<file path="src/rtl/ex_wb_buffer.sv">
// EX->WB pipeline buffer: 2-entry skid buffer (head + skid) carrying ALU result, rd, reg_we and result flags.
// Latency: 1 cycle from acceptance to out_* when empty; entries leave strictly in acceptance order.
// Backpressure: in_ready is registered (low only when both entries are held), so out_ready never reaches in_ready combinationally.
module ex_wb_buffer #(
    parameter int DATA_W  = 32,
    parameter int RADDR_W = 5
) (
    input  logic               clk,
    input  logic               rst_n,
    input  logic               in_valid,
    output logic               in_ready,
    input  logic [DATA_W-1:0]  in_result,
    input  logic [RADDR_W-1:0] in_rd,
    input  logic               in_reg_we,
    input  logic               flush,
    output logic               out_valid,
    input  logic               out_ready,
    output logic [DATA_W-1:0]  out_result,
    output logic [RADDR_W-1:0] out_rd,
    output logic               out_reg_we,
    output logic               out_zero,
    output logic               out_neg
);

    typedef struct packed {
        logic [DATA_W-1:0]  result;
        logic [RADDR_W-1:0] rd;
        logic               reg_we;
    } entry_t;

    localparam logic [1:0] ST_EMPTY = 2'd0;
    localparam logic [1:0] ST_ONE   = 2'd1;
    localparam logic [1:0] ST_FULL  = 2'd2;

    logic [1:0] state;
    logic [1:0] state_nxt;
    entry_t     head;
    entry_t     skid;
    entry_t     in_entry;
    logic       in_xfer;
    logic       out_xfer;
    logic       load_head_in;
    logic       load_head_skid;
    logic       load_skid;

    // Writes to register 0 are dropped at capture so the writeback stage never sees them.
    assign in_entry = {in_result, in_rd, in_reg_we & (in_rd != '0)};

    assign in_xfer  = in_valid & in_ready;
    assign out_xfer = out_valid & out_ready;

    // Next-state and register-load selection; flush overrides every transfer.
    always_comb begin
        state_nxt      = state;
        load_head_in   = 1'b0;
        load_head_skid = 1'b0;
        load_skid      = 1'b0;
        case (state)
            ST_EMPTY: begin
                if (in_xfer) begin
                    state_nxt    = ST_ONE;
                    load_head_in = 1'b1;
                end
            end
            ST_ONE: begin
                if (in_xfer && out_xfer) begin
                    load_head_in = 1'b1;
                end else if (out_xfer) begin
                    state_nxt = ST_EMPTY;
                end else if (in_xfer) begin
                    state_nxt = ST_FULL;
                    load_skid = 1'b1;
                end
            end
            ST_FULL: begin
                if (out_xfer) begin
                    state_nxt      = ST_ONE;
                    load_head_skid = 1'b1;
                end
            end
            default: begin
                state_nxt = ST_EMPTY;
            end
        endcase
        if (flush) begin
            state_nxt      = ST_EMPTY;
            load_head_in   = 1'b0;
            load_head_skid = 1'b0;
            load_skid      = 1'b0;
        end
    end

    // Occupancy state and registered in_ready (high unless the next state holds two entries).
    always_ff @(posedge clk or negedge rst_n) begin
        if (!rst_n) begin
            state    <= ST_EMPTY;
            in_ready <= 1'b1;
        end else begin
            state    <= state_nxt;
            in_ready <= (state_nxt != ST_FULL);
        end
    end

    // Entry storage: head is what writeback sees, skid absorbs the one extra entry.
    always_ff @(posedge clk or negedge rst_n) begin
        if (!rst_n) begin
            head <= '0;
            skid <= '0;
        end else begin
            if (load_head_in) begin
                head <= in_entry;
            end else if (load_head_skid) begin
                head <= skid;
            end
            if (load_skid) begin
                skid <= in_entry;
            end
        end
    end

    assign out_valid  = (state == ST_ONE) || (state == ST_FULL);
    assign out_result = head.result;
    assign out_rd     = head.rd;
    assign out_reg_we = head.reg_we & out_valid;
    assign out_zero   = (head.result == '0);
    assign out_neg    = head.result[DATA_W-1];

endmodule

</file>
<file path="config.mk">
export PLATFORM = ihp-sg13g2
export DESIGN_NAME = ex_wb_buffer
export DESIGN_NICKNAME = d
export VERILOG_FILES = /design/src/rtl/ex_wb_buffer.sv
export SDC_FILE = /design/constraint.sdc
export NUM_CORES = 1
export LEC_CHECK = 0
export ABC_AREA = 1
export BUFFER_PORTS_ARGS = -buffer_cell sg13g2_buf_2
export CAP_MARGIN = 20
export CORE_ASPECT_RATIO = 1.2
export CORE_UTILIZATION = 40
export DETAILED_ROUTE_END_ITERATION = 12
export GPL_TIMING_DRIVEN = 1
export SYNTH_ARGS = -nofsm -noshare
export SYNTH_HDL_FRONTEND = slang
export SYNTH_SLANG_ARGS = --single-unit
</file>
<file path="constraint.sdc">
create_clock -name clk -period 1 [get_ports clk]
set_input_delay 0.1 -clock clk [delete_from_list [all_inputs] [get_ports clk]]
set_output_delay 0.1 -clock clk [all_outputs]
set_load 0.005 [all_outputs]
</file>
==> results.ini <==
[detailed_routing]
ant_nets=0
route.metal4.wl_um=227
drc=0
drt-metal2-wl_mm=7.74
wirelength_mm=13.8
dr.pass1.iters=4
drt_iter0_markers=105
top_layer_used=Metal4
num_vias=3179
routed_via_density=5.32
wl_metal3_mm=5.83
wl_per_cell_um=23.1

[sta]
drv_fanout=1
whs_ns=0.0161
rsz0062_at_grt=true
hold_viol_final=0
max_freq_ghz=0.921
fin_crit_sh_pct=109
worstMarginPinSlew_ns=0.217
fin_ws_ns=-0.0857
skew_ns=0.00796
relSlewSlack_pct=91.4
finalSetupViolations=1
slew_violations=0
fin_crit_ns=1.09

[hold_path]
hold_end=out_rd[0]
holdCritPathClass=in2reg
hold_depth=3
holdCritStartpoint=in_rd[0]

[grt]
grt_start_max_net_pins=17
grt_pass1_vias=3394
overflow=0
grt_antenna_before_repair=0
grt_pass1_wl_mm=21.9
grt_use_total_pct=6.97

[placed_design]
hpwl_mm=10.3
placedInstanceArea_sq_um=7760
numPlacedInstances=535
gp_congestion=0.500
portBuffers=84
dp_slack_ns=-0.0597

[floorplan]
die_h_um=180
taps=0
core-area_sq_um=16800
ioPinCount=85
row_count=37
start_util_pct=41.6
die-area_sq_um=28000
die-width_um=156

[yosys]
synth_flop_cell=dfrbpq_1
synth_nets=498
synth.area.top_cells=dfrbpq_1, a21oi_1, nor2_1, nand2_1, nand2_2
synth_cells=455
yosysMostFrequentCell=dfrbpq_1
yosysWarnings=1
synth_seq_area_share_pct=55.4
yosysTopAreaCellShare_pct=55.4
syn-cell-area_sq_um=6990
synth_area_leader_cell=dfrbpq_1
avgSynthCellArea_sq_um=15.4
synth_seq_cells=79
ys_types=21
synth_commonest_cells=dfrbpq_1, nor2_1, nand2_1, a21oi_1, inv_1

[finish]
stdcell_area_sq_um=9350
nets=641
drive_above_1_share_pct=33.8
antennaDiodeCount=0
final_cells=597
areaGrowthSynthToFinish_pct=33.8
final_util_pct=55.7

[flow_run]
maxCapViolations=0

[clocking]
clock_path_buffers=2
tritoncts=built
cts_root_buffer=buf_8
h-tree-depth=4
cts-buffers-inserted=17
cts.sinks=79
cts.clk_slew.worst_paths_ns=0.03
clock_latency_ns=0.30

[setup_path]
startpoint=out_result[1]
crit_path_start_kind=register
reg2regPathDepth=8
critPathKind=reg2out
rr_startpoint=state[1]
worstPathArrival_ns=0.99
crit_required_ns=0.90
cp-end-kind=primary output
reg2reg_slack_ns=0.05
r2r_end=out_result[8]
crit_fanout=3

[outcome]
violations=fanout limit, setup timing
outcome=complete, but fails checks

[power]
leakagePower_nw=540
ir_worst_vdd_v=0.0204
power_density_nw_per_um2=1070

[kinds of logic after synthesis]
kind of cell	after synthesis	synth area share [%]
xor+xnor	1	0.208
flops	79	55.4
buf+inv	102	11.6
compound gates	76	9.87
simple gates	197	22.9
[state kept, by name, indices dropped and copies added (netlist names)]
| name | cells |
|---|---|
| state | 2 |
| head | 1 |
| out_rd | 5 |
| skid | 38 |
| out_result | 32 |
| in_ready | 1 |
[metrics by stage]
| step | total power [W] | TNS (ns) |
|---|---|---|
| finish | 0.0100 | -0.0857 |
| global route | 0.0104 | -0.190 |
| CTS | 0.0101 | -0.107 |
| detailed placement | 0.00649 | -0.986 |
| global placement | 0.00645 | 0 |
| floorplan | 0.00604 | 0 |
[worst max-delay path by stage]
stage	to
3_5_place_dp	out_result[22]
3_3_place_gp	out_result[11]
6_report	out_zero
4_1_cts	out_zero
5_1_grt	out_zero
2_1_floorplan	out_result[31]
[layout by cell type, fill, tap and decap left out]
| cell | n |
|---|---|
| a21oi_1 | 63 |
| a21oi_2 | 1 |
| and2_1 | 1 |
| buf_1 | 29 |
| buf_16 | 16 |
| buf_2 | 95 |
| buf_4 | 10 |
| buf_8 | 11 |
| dfrbpq_1 | 64 |
| dfrbpq_2 | 15 |
| dlygate4sd3_1 | 36 |
| inv_1 | 46 |
| inv_4 | 1 |
| nand2_1 | 63 |
| nand2_2 | 36 |
| nand3_1 | 4 |
| nor2_1 | 66 |
| nor2_2 | 12 |
| nor2b_1 | 9 |
| nor2b_2 | 1 |
| nor3_2 | 1 |
| nor4_1 | 1 |
| nor4_2 | 3 |
| o21ai_1 | 12 |
| xor2_1 | 1 |
[layer usage]
layer	track usage (%)	vias to the layer above
Metal3	10.8	46
Metal2	17.9	1399
Metal1	-	1734
Metal4	0	0
Metal5	0	-
[critical path, cell delays in order, from the launching register on]
cell and delay, ns:
dfrbpq_1 0.19, nor2_2 0.07, nand2_2 0.06, nor2_2 0.09, nand3_1 0.11, nor2_2 0.08, buf_2 0.09
[timing repair]
action	in CTS	in global routing
pin swaps	9	10
endpoints found under the hold margin	54	0
hold buffers	36	0
gates resized for setup	25	25
setup endpoints to repair	26	40
setup buffers	3	6
[where the power goes]
group,total [W],switching [W],internal (W)
registers,0.00542,0.000266,0.00516
clock network,0.00340,0.00100,0.00239
logic,0.00122,0.000561,0.000661
[layout make-up]
cell class	count	area [sq um]
Clock buffer	17	749
Clock inverter	1	5.44
Fill cell	929	7430
Inverter	46	256
Multi-Input combinational cell	274	2400
Sequential cell	79	3900
Timing Repair Buffer	180	2040
Power figures use the tool's default switching activity.
